$ cat src/rtl/pipe_stage_elastic.sv
// pipe_stage_elastic
// Generic elastic pipeline stage register for any RISC-V pipeline boundary.
// It holds a main entry that drives the outputs and a skid entry that absorbs
// the one extra beat accepted while the downstream stall propagates upstream.
// in_ready is a plain register output (!skid_v), so there is no combinational
// path from out_ready to in_ready. A flush kills every held entry and the
// current input. Two saturating counters record stall and flush events.
module pipe_stage_elastic #(
    parameter int DATA_W     = 160,
    parameter int CTRL_W     = 26,
    parameter int CLEAR_DATA = 1,
    parameter int CNT_W      = 16
) (
    input  logic              clk,
    input  logic              reset,
    input  logic              in_valid,
    output logic              in_ready,
    input  logic [DATA_W-1:0] in_data,
    input  logic [CTRL_W-1:0] in_ctrl,
    output logic              out_valid,
    input  logic              out_ready,
    output logic [DATA_W-1:0] out_data,
    output logic [CTRL_W-1:0] out_ctrl,
    input  logic              flush,
    output logic [1:0]        level,
    output logic [CNT_W-1:0]  stall_cnt,
    output logic [CNT_W-1:0]  flush_cnt
);

    // Entry state: main drives the outputs, skid is only valid while main is
    logic              main_v;
    logic              skid_v;
    logic [DATA_W-1:0] main_d;
    logic [DATA_W-1:0] skid_d;
    logic [CTRL_W-1:0] main_c;
    logic [CTRL_W-1:0] skid_c;

    // Handshake qualifiers and load selects
    logic push;
    logic pop;
    logic load_main_in;
    logic load_main_skid;
    logic load_skid_in;

    assign push = in_valid & in_ready;
    assign pop  = main_v & out_ready;

    // main takes the input when it is empty or is being emptied this cycle;
    // a FULL stage never pushes, so these two cases cover every main refill
    // from the input. The skid refills main whenever it holds something and
    // main is popped. The skid takes the input only when main stays occupied.
    assign load_main_in   = push & (~main_v | pop);
    assign load_main_skid = skid_v & pop;
    assign load_skid_in   = push & main_v & ~pop;

    assign in_ready  = ~skid_v;
    assign out_valid = main_v;
    assign out_data  = main_d;
    assign out_ctrl  = main_v ? main_c : '0;
    assign level     = {1'b0, main_v} + {1'b0, skid_v};

    // Occupancy state machine over (main_v, skid_v): EMPTY, ONE, FULL
    always_ff @(posedge clk) begin
        if (reset || flush) begin
            main_v <= 1'b0;
            skid_v <= 1'b0;
        end else begin
            unique case ({main_v, skid_v})
                2'b00: begin
                    if (push) main_v <= 1'b1;
                end
                2'b10: begin
                    if (pop && !push)
                        main_v <= 1'b0;
                    else if (push && !pop)
                        skid_v <= 1'b1;
                end
                2'b11: begin
                    if (pop) skid_v <= 1'b0;
                end
                default: begin
                    // skid without main breaks the invariant; drop to EMPTY
                    main_v <= 1'b0;
                    skid_v <= 1'b0;
                end
            endcase
        end
    end

    // Control payload: always cleared by reset and flush so no stale
    // regWrite/MemWrite can survive a kill
    always_ff @(posedge clk) begin
        if (reset || flush) begin
            main_c <= '0;
            skid_c <= '0;
        end else begin
            if (load_main_skid)
                main_c <= skid_c;
            else if (load_main_in)
                main_c <= in_ctrl;
            if (load_skid_in)
                skid_c <= in_ctrl;
        end
    end

    generate
        if (CLEAR_DATA != 0) begin : g_data_clear
            // Data payload zeroed by reset and flush
            always_ff @(posedge clk) begin
                if (reset || flush) begin
                    main_d <= '0;
                    skid_d <= '0;
                end else begin
                    if (load_main_skid)
                        main_d <= skid_d;
                    else if (load_main_in)
                        main_d <= in_data;
                    if (load_skid_in)
                        skid_d <= in_data;
                end
            end
        end else begin : g_data_keep
            // Data payload retained across reset and flush; only loads move it
            always_ff @(posedge clk) begin
                if (!reset && !flush) begin
                    if (load_main_skid)
                        main_d <= skid_d;
                    else if (load_main_in)
                        main_d <= in_data;
                    if (load_skid_in)
                        skid_d <= in_data;
                end
            end
        end
    endgenerate

    // Stall counter: main held against back-pressure, flush cycles included
    always_ff @(posedge clk) begin
        if (reset)
            stall_cnt <= '0;
        else if (main_v && !out_ready && (stall_cnt != '1))
            stall_cnt <= stall_cnt + 1'b1;
    end

    // Flush counter: only flushes that actually killed a valid entry
    always_ff @(posedge clk) begin
        if (reset)
            flush_cnt <= '0;
        else if (flush && (main_v || skid_v) && (flush_cnt != '1))
            flush_cnt <= flush_cnt + 1'b1;
    end

endmodule
$ cat config.mk
export PLATFORM = asap7
export DESIGN_NAME = pipe_stage_elastic
export DESIGN_NICKNAME = d
export VERILOG_FILES = /design/src/rtl/pipe_stage_elastic.sv
export SDC_FILE = /design/constraint.sdc
export NUM_CORES = 1
export LEC_CHECK = 0
export BUFFER_PORTS_ARGS = -buffer_cell BUFx4_ASAP7_75t_R
export CAP_MARGIN = 25
export CORE_MARGIN = 1.2
export CORE_UTILIZATION = 61
export CORNER = TC
export CTS_CLUSTER_DIAMETER = 50
export DETAILED_ROUTE_END_ITERATION = 7
export GPL_ROUTABILITY_DRIVEN = 0
export PLACE_DENSITY = 0.88
export SLEW_MARGIN = 0
export SYNTH_ARGS = -nofsm -noshare
export SYNTH_HDL_FRONTEND = slang
export SYNTH_SLANG_ARGS = --single-unit
$ cat constraint.sdc
# times in ps, capacitances in fF
create_clock -name clk -period 510 [get_ports clk]
set_clock_uncertainty 15 [all_clocks]
set_input_delay 51 -clock clk [delete_from_list [all_inputs] [get_ports clk]]
set_output_delay 51 -clock clk [all_outputs]
set_load 1 [all_outputs]
Word level (Yosys, flattened, before mapping). Cells that the tools add are included.

Add/subtract/negate cells: 3. Equality and inequality tests: 9. Multiplexer cells: 12. Bitwise operators: 12. Reductions and logical operators: 15.

Operator list (number): $mux W160 (2); $mux W26 (3); $add A16 B1 Y16 const B (2); $ne A16 B16 Y1 const B (2); $ne A2 B2 Y1 const B (5); $and A1 B1 Y1 (6); $logic_and A1 B1 Y1 (6); $pmux W1 S3 (2); $mux W1 (5); $not A1 Y1 (5); $eq A2 B2 Y1 const B (2); $reduce_and A4 Y1 (1); $logic_not A1 Y1 (3); $reduce_and A3 Y1 (1); $add A1 B1 Y2 (1); $logic_not A2 Y1 (1); $logic_or A1 B1 Y1 (2); $reduce_bool A2 Y1 (1); $or A1 B1 Y1 (1).

Bits in registers: 406. Input port bits: 191. Logic and storage cells: 59.

Depth between registers and ports, before layout. Gate-level depths: netlist of the first run.

Depth in word-level cells: 6. Depth in mapped cells: 9. Gate-level depth less buffers: 5.

Worst setup path after synthesis of the first run. Ideal clock, no wire load.

Path type: reg2reg. From: register skid_v. To: register main_c[0]. Setup time: 20.1 ps. Data arrival time: 256.8 ps. Data required time: 474.9 ps. Path slack: 218.1 ps. Cell stages (with the launch flop): 8. Buffers on the path: 3. Period minus slack after synthesis: 291.9 ps. Path through: DFFHQNx1 > NOR2x2 > NAND2x1 > BUFx3 > BUFx2 > BUFx2 > AO21x1 > OA211x2.

Word-level cells in the longest chain between the ends: 4.

Ends and longest elaborated chain: start, declared (line 32) `logic skid_v;`; start signal, assigned (line 66) `skid_v <= 1'b0;`; start signal, assigned (line 76) `skid_v <= 1'b1;`; start signal, assigned (line 79) `if (pop) skid_v <= 1'b0;`; $not A1 Y1 (line 56) `assign in_ready = ~skid_v;`; $and A1 B1 Y1 (line 45) `assign push = in_valid & in_ready;`; $and A1 B1 Y1 (line 52) `assign load_main_in = push & (~main_v | pop);`; $reduce_bool A2 Y1 (no line); end signal, assigned (line 98) `main_c <= skid_c;`; end signal, assigned (line 100) `main_c <= in_ctrl;`; end, declared (line 35) `logic [CTRL_W-1:0] main_c;`.

Several ways; a longest one is shown, not always the timed one. A chain may end at the register's enable or synchronous reset.

Worst setup path after layout of the first run.
From: register skid_v. To: register main_d[55], in the netlist out_data[55].

Word-level cells in the longest chain between the ends: 4.

Ends and longest elaborated chain: $not A1 Y1 (line 56); $and A1 B1 Y1 (line 45); $and A1 B1 Y1 (line 52); $reduce_bool A2 Y1 (no line); end signal, assigned (line 115) `main_d <= skid_d;`; end signal, assigned (line 117) `main_d <= in_data;`; end, declared (line 33) `logic [DATA_W-1:0] main_d;`.

Several ways; a longest one is shown, not always the timed one.

==> flow_summary.yaml, run 1 <==
clocking:
  insertion_delay_ps: 105
  cts_tree: "built"
  post-cts-setup-buffer-count: 0
  clockRootBuffer: "BUFx4"
  max-clock-path-buffers: 3
  clkTransAtPathRegs_ps: 16
  clkSinkCount: 406
  h-tree-depth: 2
  cts_buffers: 48
floorplan:
  core_um2: 427.7
  dieArea_um2: 542.8
  row_count: 76
  die_w_um: 23.30
  start_util_pct: 62.29
  io_pins: 413
  die_h_um: 23.30
route:
  ant_nets: 0
  post-route-drc-count: 0
  wl_mm: 7.708
  first_pass_iters: 4
  vias_per_cell: 7.560
  post_drt_wl_per_cell_um: 2.495
  vias: 23352
  dr.first_iter.drc_count: 660
setup_path:
  rr_startpoint: "skid_v$_SDFFE_PP0P_"
  crit_type: "reg -> reg"
  required_ps: 589
  critPathMaxStageDelay_ps: 82
  cp_max_fo: 94
  setup.worst_path.start_class: "flop"
  crit_path_cell_trace: "NOR2x2, NAND2x1, BUFx10, NOR2x1, AO21x1, OA211x2"
  cp.arrival_ps: 501
  slowest_stage: "DFFHQNx1"
  cp-end-kind: "flop"
  startpoint: "skid_v$_SDFFE_PP0P_"
sta:
  rsz0062_at_grt: "no"
  setup_tns_ps: 0
  finalCriticalPeriod_ps: 422.3
  report.final.slew_viol_count: 0
  worst_pin_slew_ps: 311.6
  finalCritPeriodShare_pct: 82.81
  fmax_ghz: 2.368
  slew_headroom_pct: 2.611
  setup_viol: 0
  hold_violations: 0
power_and_ir_drop:
  p_leak_nw: 338.2
  peakVddDrop_mv: 3.286
  powerDensity_nw_per_um2: 5700
synth:
  yosysWarnings: 1
  synth.cell_area_um2: 266.4
  ys_seq_elements: 406
  yosysSeqAreaShare_pct: 44.44
  synth_cell_type_count: 31
  syn_area_per_cell_um2: 0.1296
  netlist_instances: 2055
  syn_nets: 2246
placement:
  port_buffers: 412
  dp_hpwl_mm: 4.002
  place_inst: 2476
run_status:
  status: "completed"
grt:
  grt_overflow: 0
  grt_pass1_vias: 20257
  grt_max_degree: 197
  grt_first_pass_wirelength_mm: 10.48
  track_usage_pct: 14.62
cells_and_area:
  fin_cells: 3089
  drive_above_1_share_pct: 50.39
  fin_nets: 3103
  syn_to_final_growth_pct: 32.69
  fin_util_pct: 82.65
  diodes: 0
  n_fill_cell: 1374
worst_hold_path:
  hold_path.class: "in -> reg"
  hp-start: "in_data[157]"
flow_run:
  maxCapViolCount: 0
cell type report:
type	instances	area, µm²	share of cell area, %
timing repair buffer	981	85.26	24.12
clock buffer	71	10.47	2.961
clock inverter	4	0.5686	0.1609
inverter	198	8.661	2.450
multi-input combinational	1277	125.7	35.56
sequential	406	118.4	33.50
tap	152	4.432	1.254
per-layer routing:
layer,wire length [µm],GRT usage (%),vias to the layer above,share of wire (%)
M6,0,0,0,0
M3,3826,29.70,2240,50
M7,0,0,-,0
M5,395,4.101,0,5.1
M1,-,-,8573,-
M2,2345,32.23,12135,30
M4,1140,5.395,404,15
final timing paths:
path	endpoint	slack [ps]	cells past startpoint
setup reg to reg	out_data[55]$_SDFFE_PP0P_	88	6
hold / removal	skid_d[157]$_SDFFE_PP0P_	7	4
hold reg to reg	flush_cnt[2]$_SDFFE_PP0P_	53	1
setup / recovery	out_data[55]$_SDFFE_PP0P_	88	6
through the flow:
stage | cell area (µm²) | hold WS [ps] | worst slack (ps) | total power, mW
2_1_floorplan | 266.4 | 39.62 | 218.1 | 1.151
3_3_place_gp | 303.2 | 41.68 | 138.1 | 1.234
3_5_place_dp | 303.2 | 42.03 | 130.9 | 1.236
4_1_cts | 342.8 | 0.004718 | 116.1 | 1.972
5_1_grt | 353.5 | -1.041 | 88.83 | 2.050
6_report | 353.5 | 6.824 | 87.68 | 2.015
cells by family after synthesis:
family                 after synthesis  share of synthesized area [%]
buffers and inverters              372                          8.384
flip-flops                         406                          44.44
AO/OA/AOI/OAI                      588                          23.70
XOR/XNOR                            17                          1.040
AND/OR/NAND/NOR                    672                          22.44
where the power goes:
group	internal [mW]	switching, mW	total, mW
combinational	0.171	0.122	0.293
clock	0.384	0.342	0.726
sequential	0.976	0.0205	0.996
sequential cells by signal, indices dropped and copies added (netlist names):
name       cells
out_data     160
out_valid      1
skid_v         1
skid_c        26
skid_d       160
stall_cnt     16
flush_cnt     16
main_c        26
cell usage after synthesis (all sizes together):
master | n | area (µm²)
AOI21 | 5 | 0.5832
NOR3 | 4 | 0.6415
AO21 | 191 | 16.71
AND5 | 3 | 0.3499
OR2 | 3 | 0.3499
XNOR2 | 16 | 2.610
NAND3 | 1 | 0.1604
BUF | 174 | 13.68
NOR2 | 221 | 19.39
OR5 | 3 | 0.3499
AOI211 | 4 | 0.6998
AND3 | 10 | 0.8748
OA211 | 377 | 43.97
INV | 198 | 8.661
OAI21 | 2 | 0.2333
AND4 | 5 | 0.5103
OR4 | 12 | 1.225
DFFHQN | 406 | 118.4
OA21 | 8 | 0.8165
OR3 | 10 | 0.8748
AO32 | 1 | 0.1166
XOR2 | 1 | 0.1604
NAND2 | 381 | 33.33
AND2 | 19 | 1.720
placed cells by master (no fill, tap or decap), types with 4 or more instances in the layout:
master and instances:
AOI211x1 4, INVx1 198, BUFx10 8, BUFx3 18
BUFx8 44, XNOR2x2 13, AND4x1 5, AO21x1 190
BUFx2 553, NOR2x1 220, AOI21x1 5, OR3x1 10
NAND2x1 381, OA21x2 8, OA211x2 377, AND3x1 10
AND2x2 18, NOR3x1 4, BUFx4 417, DFFHQNx1 405
OR4x1 12, BUFx6f 8
repair_timing:
action | in CTS | in global routing
endpoints found under the hold margin | 384 | 196
hold buffers | 392 | 146
resized for setup | 0 | 0
worst max-delay path: cells and delay by family, from the launching register on:
| kind | cells | cell delay, ps |
|---|---|---|
| AND/OR/NAND/NOR | 3 | 114 |
| flip-flops | 1 | 82 |
| AO/OA/AOI/OAI | 2 | 62 |
| buffers and inverters | 1 | 47 |
(Power assumes the default switching activity.)
==> run 2, diff against run 1 <==
Settings changed: CORE_UTILIZATION 61 to 51, PLACE_DENSITY 0.88 to 0.79.
Clock period 510 ps to 365 ps, I/O delays scaled along.
==> run 2 against run 1 <==
Effect of this change: final area about the same; combinational power increased by 31%; via count shrank 4.3%; non-clock buffer count up 9; count of clock-buffer cells in the layout fell by 34; fmax up 17%; clock power rose by 36%; global-route usage down 2.4 points; critical path depth increased by 1; sequential share of layout area is essentially flat; critical path type unchanged.
==> flow_summary.yaml, run 2 (synthesized netlist as in run 1, its figures left out) <==
run_status:
  status: "completed"
grt:
  grt_overflow: 0
  track_usage_pct: 12.21
  grt_max_degree: 115
  grt_pass1_vias: 20769
  grt_first_pass_wirelength_mm: 10.51
power_and_ir_drop:
  seqPwrFrac_pct: 50.3
  internal-power_mw: 2.112
  powerDensity_nw_per_um2: 7799
  peakVddDrop_mv: 3.947
  netSwitchingFraction_pct: 23.36
  pwr-share-comb_pct: 14.0
  switchingPower_mw: 0.6438
  clkPwrFrac_pct: 35.8
  power_mw: 2.756
  p_leak_nw: 347.9
sta:
  report.final.slew_viol_count: 0
  hold_violations: 0
  rsz0062_at_grt: "no"
  fmax_ghz: 2.771
  finalCritPeriodShare_pct: 98.86
  slew_headroom_pct: 44.43
  finalCriticalPeriod_ps: 360.8
  worst_pin_slew_ps: 177.8
  setup_tns_ps: 0
  setup_viol: 0
floorplan:
  core_um2: 516.8
  row_count: 84
  start_util_pct: 51.55
  die_h_um: 25.26
  io_pins: 413
  dieArea_um2: 637.8
  die_w_um: 25.26
cells_and_area:
  fin_area_um2: 353.4
  diodes: 0
  fin_cells: 3078
  mostFrequentLayoutCell: "BUFx2"
  final_cell_mix: "BUFx2, BUFx4, DFFHQNx1"
  fin_nets: 3086
  syn_to_final_growth_pct: 32.67
  drive_above_1_share_pct: 49.93
setup_path:
  required_ps: 427
  setup.worst_path.start_class: "flop"
  critPathMaxStageDelay_ps: 89
  crit_type: "reg -> reg"
  cp-end-kind: "flop"
  slowest_stage: "DFFHQNx2"
  cp.arrival_ps: 423
  crit_path_cell_trace: "OR2x6, OR2x2, BUFx6f, BUFx10, NAND2x1, OA211x2, BUFx2"
  cp_max_fo: 54
placement:
  place_inst: 2507
  dp_hpwl_mm: 4.204
  port_buffers: 412
  post_dp_cell_area_um2: 305.2
clocking:
  clockRootBuffer: "BUFx8"
  clkSinkCount: 406
  insertion_delay_ps: 93
  h-tree-depth: 1
  max-clock-path-buffers: 3
  cts_buffers: 22
  post-cts-setup-buffer-count: 0
  cts_tree: "built"
  clkTransAtPathRegs_ps: 22
route:
  vias_per_cell: 7.262
  dr.first_iter.drc_count: 539
  vias: 22352
  post-route-drc-count: 0
  wl_mm: 6.785
  ant_nets: 0
  post_drt_wl_per_cell_um: 2.204
  first_pass_iters: 4
worst_hold_path:
  hold_path.class: "in -> reg"
flow_run:
  maxCapViolCount: 0
==> run 2: cell count changes in the layout (fill, tap and decap cells not counted) <==
cell          change
BUFx16f          +20
BUFx3             +5
BUFx8            -41
INVx5             +1
BUFx4             -5
BUFx2            -17
CKINVDCx6p67      -1
BUFx6f           +12
INVx3             -2
BUFx10            +1
==> run 2: timing repair <==
| item | 4_1_cts | 5_1_grt |
|---|---|---|
| gates resized for setup | 2 | 2 |
| pin swaps | 0 | 0 |
| hold endpoints to repair | 384 | 34 |
| setup endpoints to repair | 23 | 14 |
| hold buffers | 499 | 33 |
==> run 2: power by group through the flow <==
| stage | sequential [mW] | combinational [mW] | clock [mW] |
|---|---|---|---|
| finish | 1.39 | 0.385 | 0.986 |
| global route | 1.39 | 0.401 | 1.02 |
| CTS | 1.39 | 0.374 | 0.988 |
| detailed placement | 1.43 | 0.298 | 0 |
| global placement | 1.43 | 0.295 | 0 |
| floorplan | 1.43 | 0.179 | 0 |
==> run 2: cell type report <==
class	count	area, µm²
multi-input combinational	1277	125.7
sequential	406	118.4
inverter	198	8.661
fill	2121	163.4
timing repair buffer	990	86.37
tap	168	4.899
clock buffer	37	9.244
clock inverter	2	0.1750
==> run 2: through the flow <==
stage	worst slack [ps]	hold slack (ps)	utilization, %
after floorplan	73.11	39.62	-
after global placement	37.86	41.60	59.05
after detailed placement	35.64	41.88	59.05
after CTS	0.7170	0.005121	67.92
after global routing	0.9033	-0.3853	68.39
final	4.154	1.267	68.39
==> run 2: metal layers <==
metal / wire length [µm] / global-route usage [%] / part of all wire (%)
M3: 3277 / 24.59 / 48
M4: 817 / 3.543 / 12
M6: 0 / 0 / 0
M7: 0 / 0 / 0
M5: 326 / 3.577 / 4.8
M2: 2363 / 27.91 / 35
==> run 2: critical path: cells and delay by family (launching register included) <==
kind                   cells  cell delay (ps)
and+or+nand+nor            3               96
DFF                        1               89
buffers and inverters      3               80
AOI/OAI and AO/OA          1               29
==> run 2: worst paths after layout <==
kind | slack, ps | end | startpoint | cells past startpoint
worst max-delay path | 4 | skid_d[80]$_SDFFE_PP0P_ | out_valid$_SDFFE_PP0P_ | 7
worst min-delay path | 1 | out_data[142]$_SDFFE_PP0P_ | in_data[142] | 4
worst max register to register | 4 | skid_d[80]$_SDFFE_PP0P_ | out_valid$_SDFFE_PP0P_ | 7
worst min register to register | 53 | stall_cnt[7]$_SDFFE_PP0P_ | stall_cnt[7]$_SDFFE_PP0P_ | 1
==> run 3, diff against run 2 <==
Settings changed: CORE_ASPECT_RATIO set to 1.2.
==> run 3 against run 2 <==
Effect of this change: worst hold slack improved by 0.62 ps; critical endpoint is now skid_d[29]$_SDFFE_PP0P_; sequential share of layout area rose by 0.17 points; fmax rose by 3.6%; combinational power fell by 1%; critical path depth did not move; first-iteration DRC count rose by 3.7%.
==> flow_summary.yaml, run 3 (synthesized netlist as in run 1, its figures left out) <==
cells_and_area:
  syn_to_final_growth_pct: 32.01
  final_cell_mix: "BUFx2, BUFx4, DFFHQNx1"
  multi_input_area_um2: 125.7
  mostFrequentLayoutCell: "BUFx2"
  drive_above_1_share_pct: 49.48
  n_fill_cell: 2189
  diodes: 0
  fin_nets: 3059
  regArea_um2: 118.4
power_and_ir_drop:
  clkPwrFrac_pct: 34.8
  internal-power_mw: 2.066
  powerDensity_nw_per_um2: 7705
  peakVddDrop_mv: 5.080
  netSwitchingFraction_pct: 23.76
  pwr-share-comb_pct: 14.0
  p_leak_nw: 345.0
  switchingPower_mw: 0.6438
  seqPwrFrac_pct: 51.2
floorplan:
  row_count: 92
  core_um2: 516.4
  dieArea_um2: 638.2
  die_h_um: 27.44
  start_util_pct: 51.59
  io_pins: 413
  die_w_um: 23.26
setup_path:
  required_ps: 427
  setup.worst_path.start_class: "flop"
  cp.arrival_ps: 411
  critPathMaxStageDelay_ps: 86
  crit_type: "reg -> reg"
  cp_max_fo: 36
  crit_path_cell_trace: "OR2x6, OR2x2, BUFx6f, BUFx6f, NAND2x1, OA211x2, BUFx2"
  crit_top_cell: "BUFx6f"
  cp-end-kind: "flop"
  slowest_stage: "DFFHQNx2"
route:
  vias_per_cell: 7.028
  ant_nets: 0
  post-route-drc-count: 0
  vias: 21561
  dr.first_iter.drc_count: 559
  wl_mm: 6.583
  first_pass_iters: 6
  post_drt_wl_per_cell_um: 2.146
flow_run:
  maxCapViolCount: 0
clocking:
  cts_tree: "built"
  cts_buffers: 22
  max-clock-path-buffers: 3
  post-cts-setup-buffer-count: 0
  h-tree-depth: 1
  insertion_delay_ps: 94
  clkSinkCount: 406
  clkTransAtPathRegs_ps: 21
  clockRootBuffer: "BUFx8"
grt:
  grt_pass1_vias: 20416
  track_usage_pct: 11.85
  grt_overflow: 0
  grt_max_degree: 77
  grt_first_pass_wirelength_mm: 10.23
sta:
  whs_ps: 1.886
  fmax_ghz: 2.870
  slew_headroom_pct: 49.73
  setup_viol: 0
  worst_pin_slew_ps: 160.9
  hold_violations: 0
  timing.final.ws_setup_ps: 16.58
  finalCriticalPeriod_ps: 348.4
  report.final.slew_viol_count: 0
  rsz0062_at_grt: "no"
  finalCritPeriodShare_pct: 95.46
  setup_tns_ps: 0
placement:
  dp_hpwl_mm: 4.239
  dp_slack_ps: 41.74
  port_buffers: 412
run_status:
  status: "completed"
worst_hold_path:
  hold_path.class: "in -> reg"
## run 3: cell count changes in the layout (fill, tap and decap cells not counted), sizes merged
cell | before | now
BUF | 1027 | 995
INV | 200 | 206
## run 3: power groups by stage
stage	sequential, mW	combinational [mW]	clock [mW]
6_report	1.39	0.381	0.942
3_5_place_dp	1.43	0.300	0
5_1_grt	1.38	0.397	0.984
2_1_floorplan	1.43	0.179	0
4_1_cts	1.39	0.375	0.947
3_3_place_gp	1.43	0.298	0
## run 3: final timing paths
path / startpoint / endpoint / depth (start not counted) / slack (ps)
min: in_ctrl[0] / skid_c[0]$_SDFFE_PP0P_ / 4 / 2
max reg2reg: out_valid$_SDFFE_PP0P_ / skid_d[29]$_SDFFE_PP0P_ / 7 / 17
min reg2reg: stall_cnt[15]$_SDFFE_PP0P_ / stall_cnt[15]$_SDFFE_PP0P_ / 1 / 43
max: out_valid$_SDFFE_PP0P_ / skid_d[29]$_SDFFE_PP0P_ / 7 / 17
## run 3: final cells by class
type / instances / area share, %
clock buffer: 32 / 2.359
clock inverter: 8 / 0.1866
inverter: 198 / 2.463
multi-input combinational: 1277 / 35.74
sequential: 406 / 33.67
tap: 184 / 1.526
timing repair buffer: 963 / 24.06
## run 3: worst max-delay path, delay by kind of cell (launching register included)
kind                   cells  cell delay [ps]
AND/OR/NAND/NOR            3              104
flip-flops                 1               86
AO/OA/AOI/OAI              1               31
buffers and inverters      3               82
## run 3: per-stage QoR
stage | instances | total power [mW] | util, % | cell area (µm²)
4_1_cts | 3054 | 2.710 | 67.89 | 350.6
3_3_place_gp | 2533 | 1.730 | 59.36 | 306.5
3_5_place_dp | 2533 | 1.732 | 59.36 | 306.5
6_report | 3068 | 2.710 | 68.10 | 351.7
5_1_grt | 3068 | 2.766 | 68.10 | 351.7
2_1_floorplan | 2055 | 1.608 | - | 266.4
## run 3: routing by layer
layer | global-route usage (%) | routed length, µm
M7 | 0 | 0
M6 | 0 | 0
M5 | 3.150 | 283
M4 | 3.109 | 767
M3 | 24.49 | 3223
M2 | 26.90 | 2309
## run 3: timing repair
item / CTS / global route
endpoints found under the hold margin: 385 / 14
endpoints found under the setup margin: 13 / 11
gates resized for setup: 2 / 4
hold buffers: 481 / 14
cloned: 0 / 0
pin swaps: 0 / 0
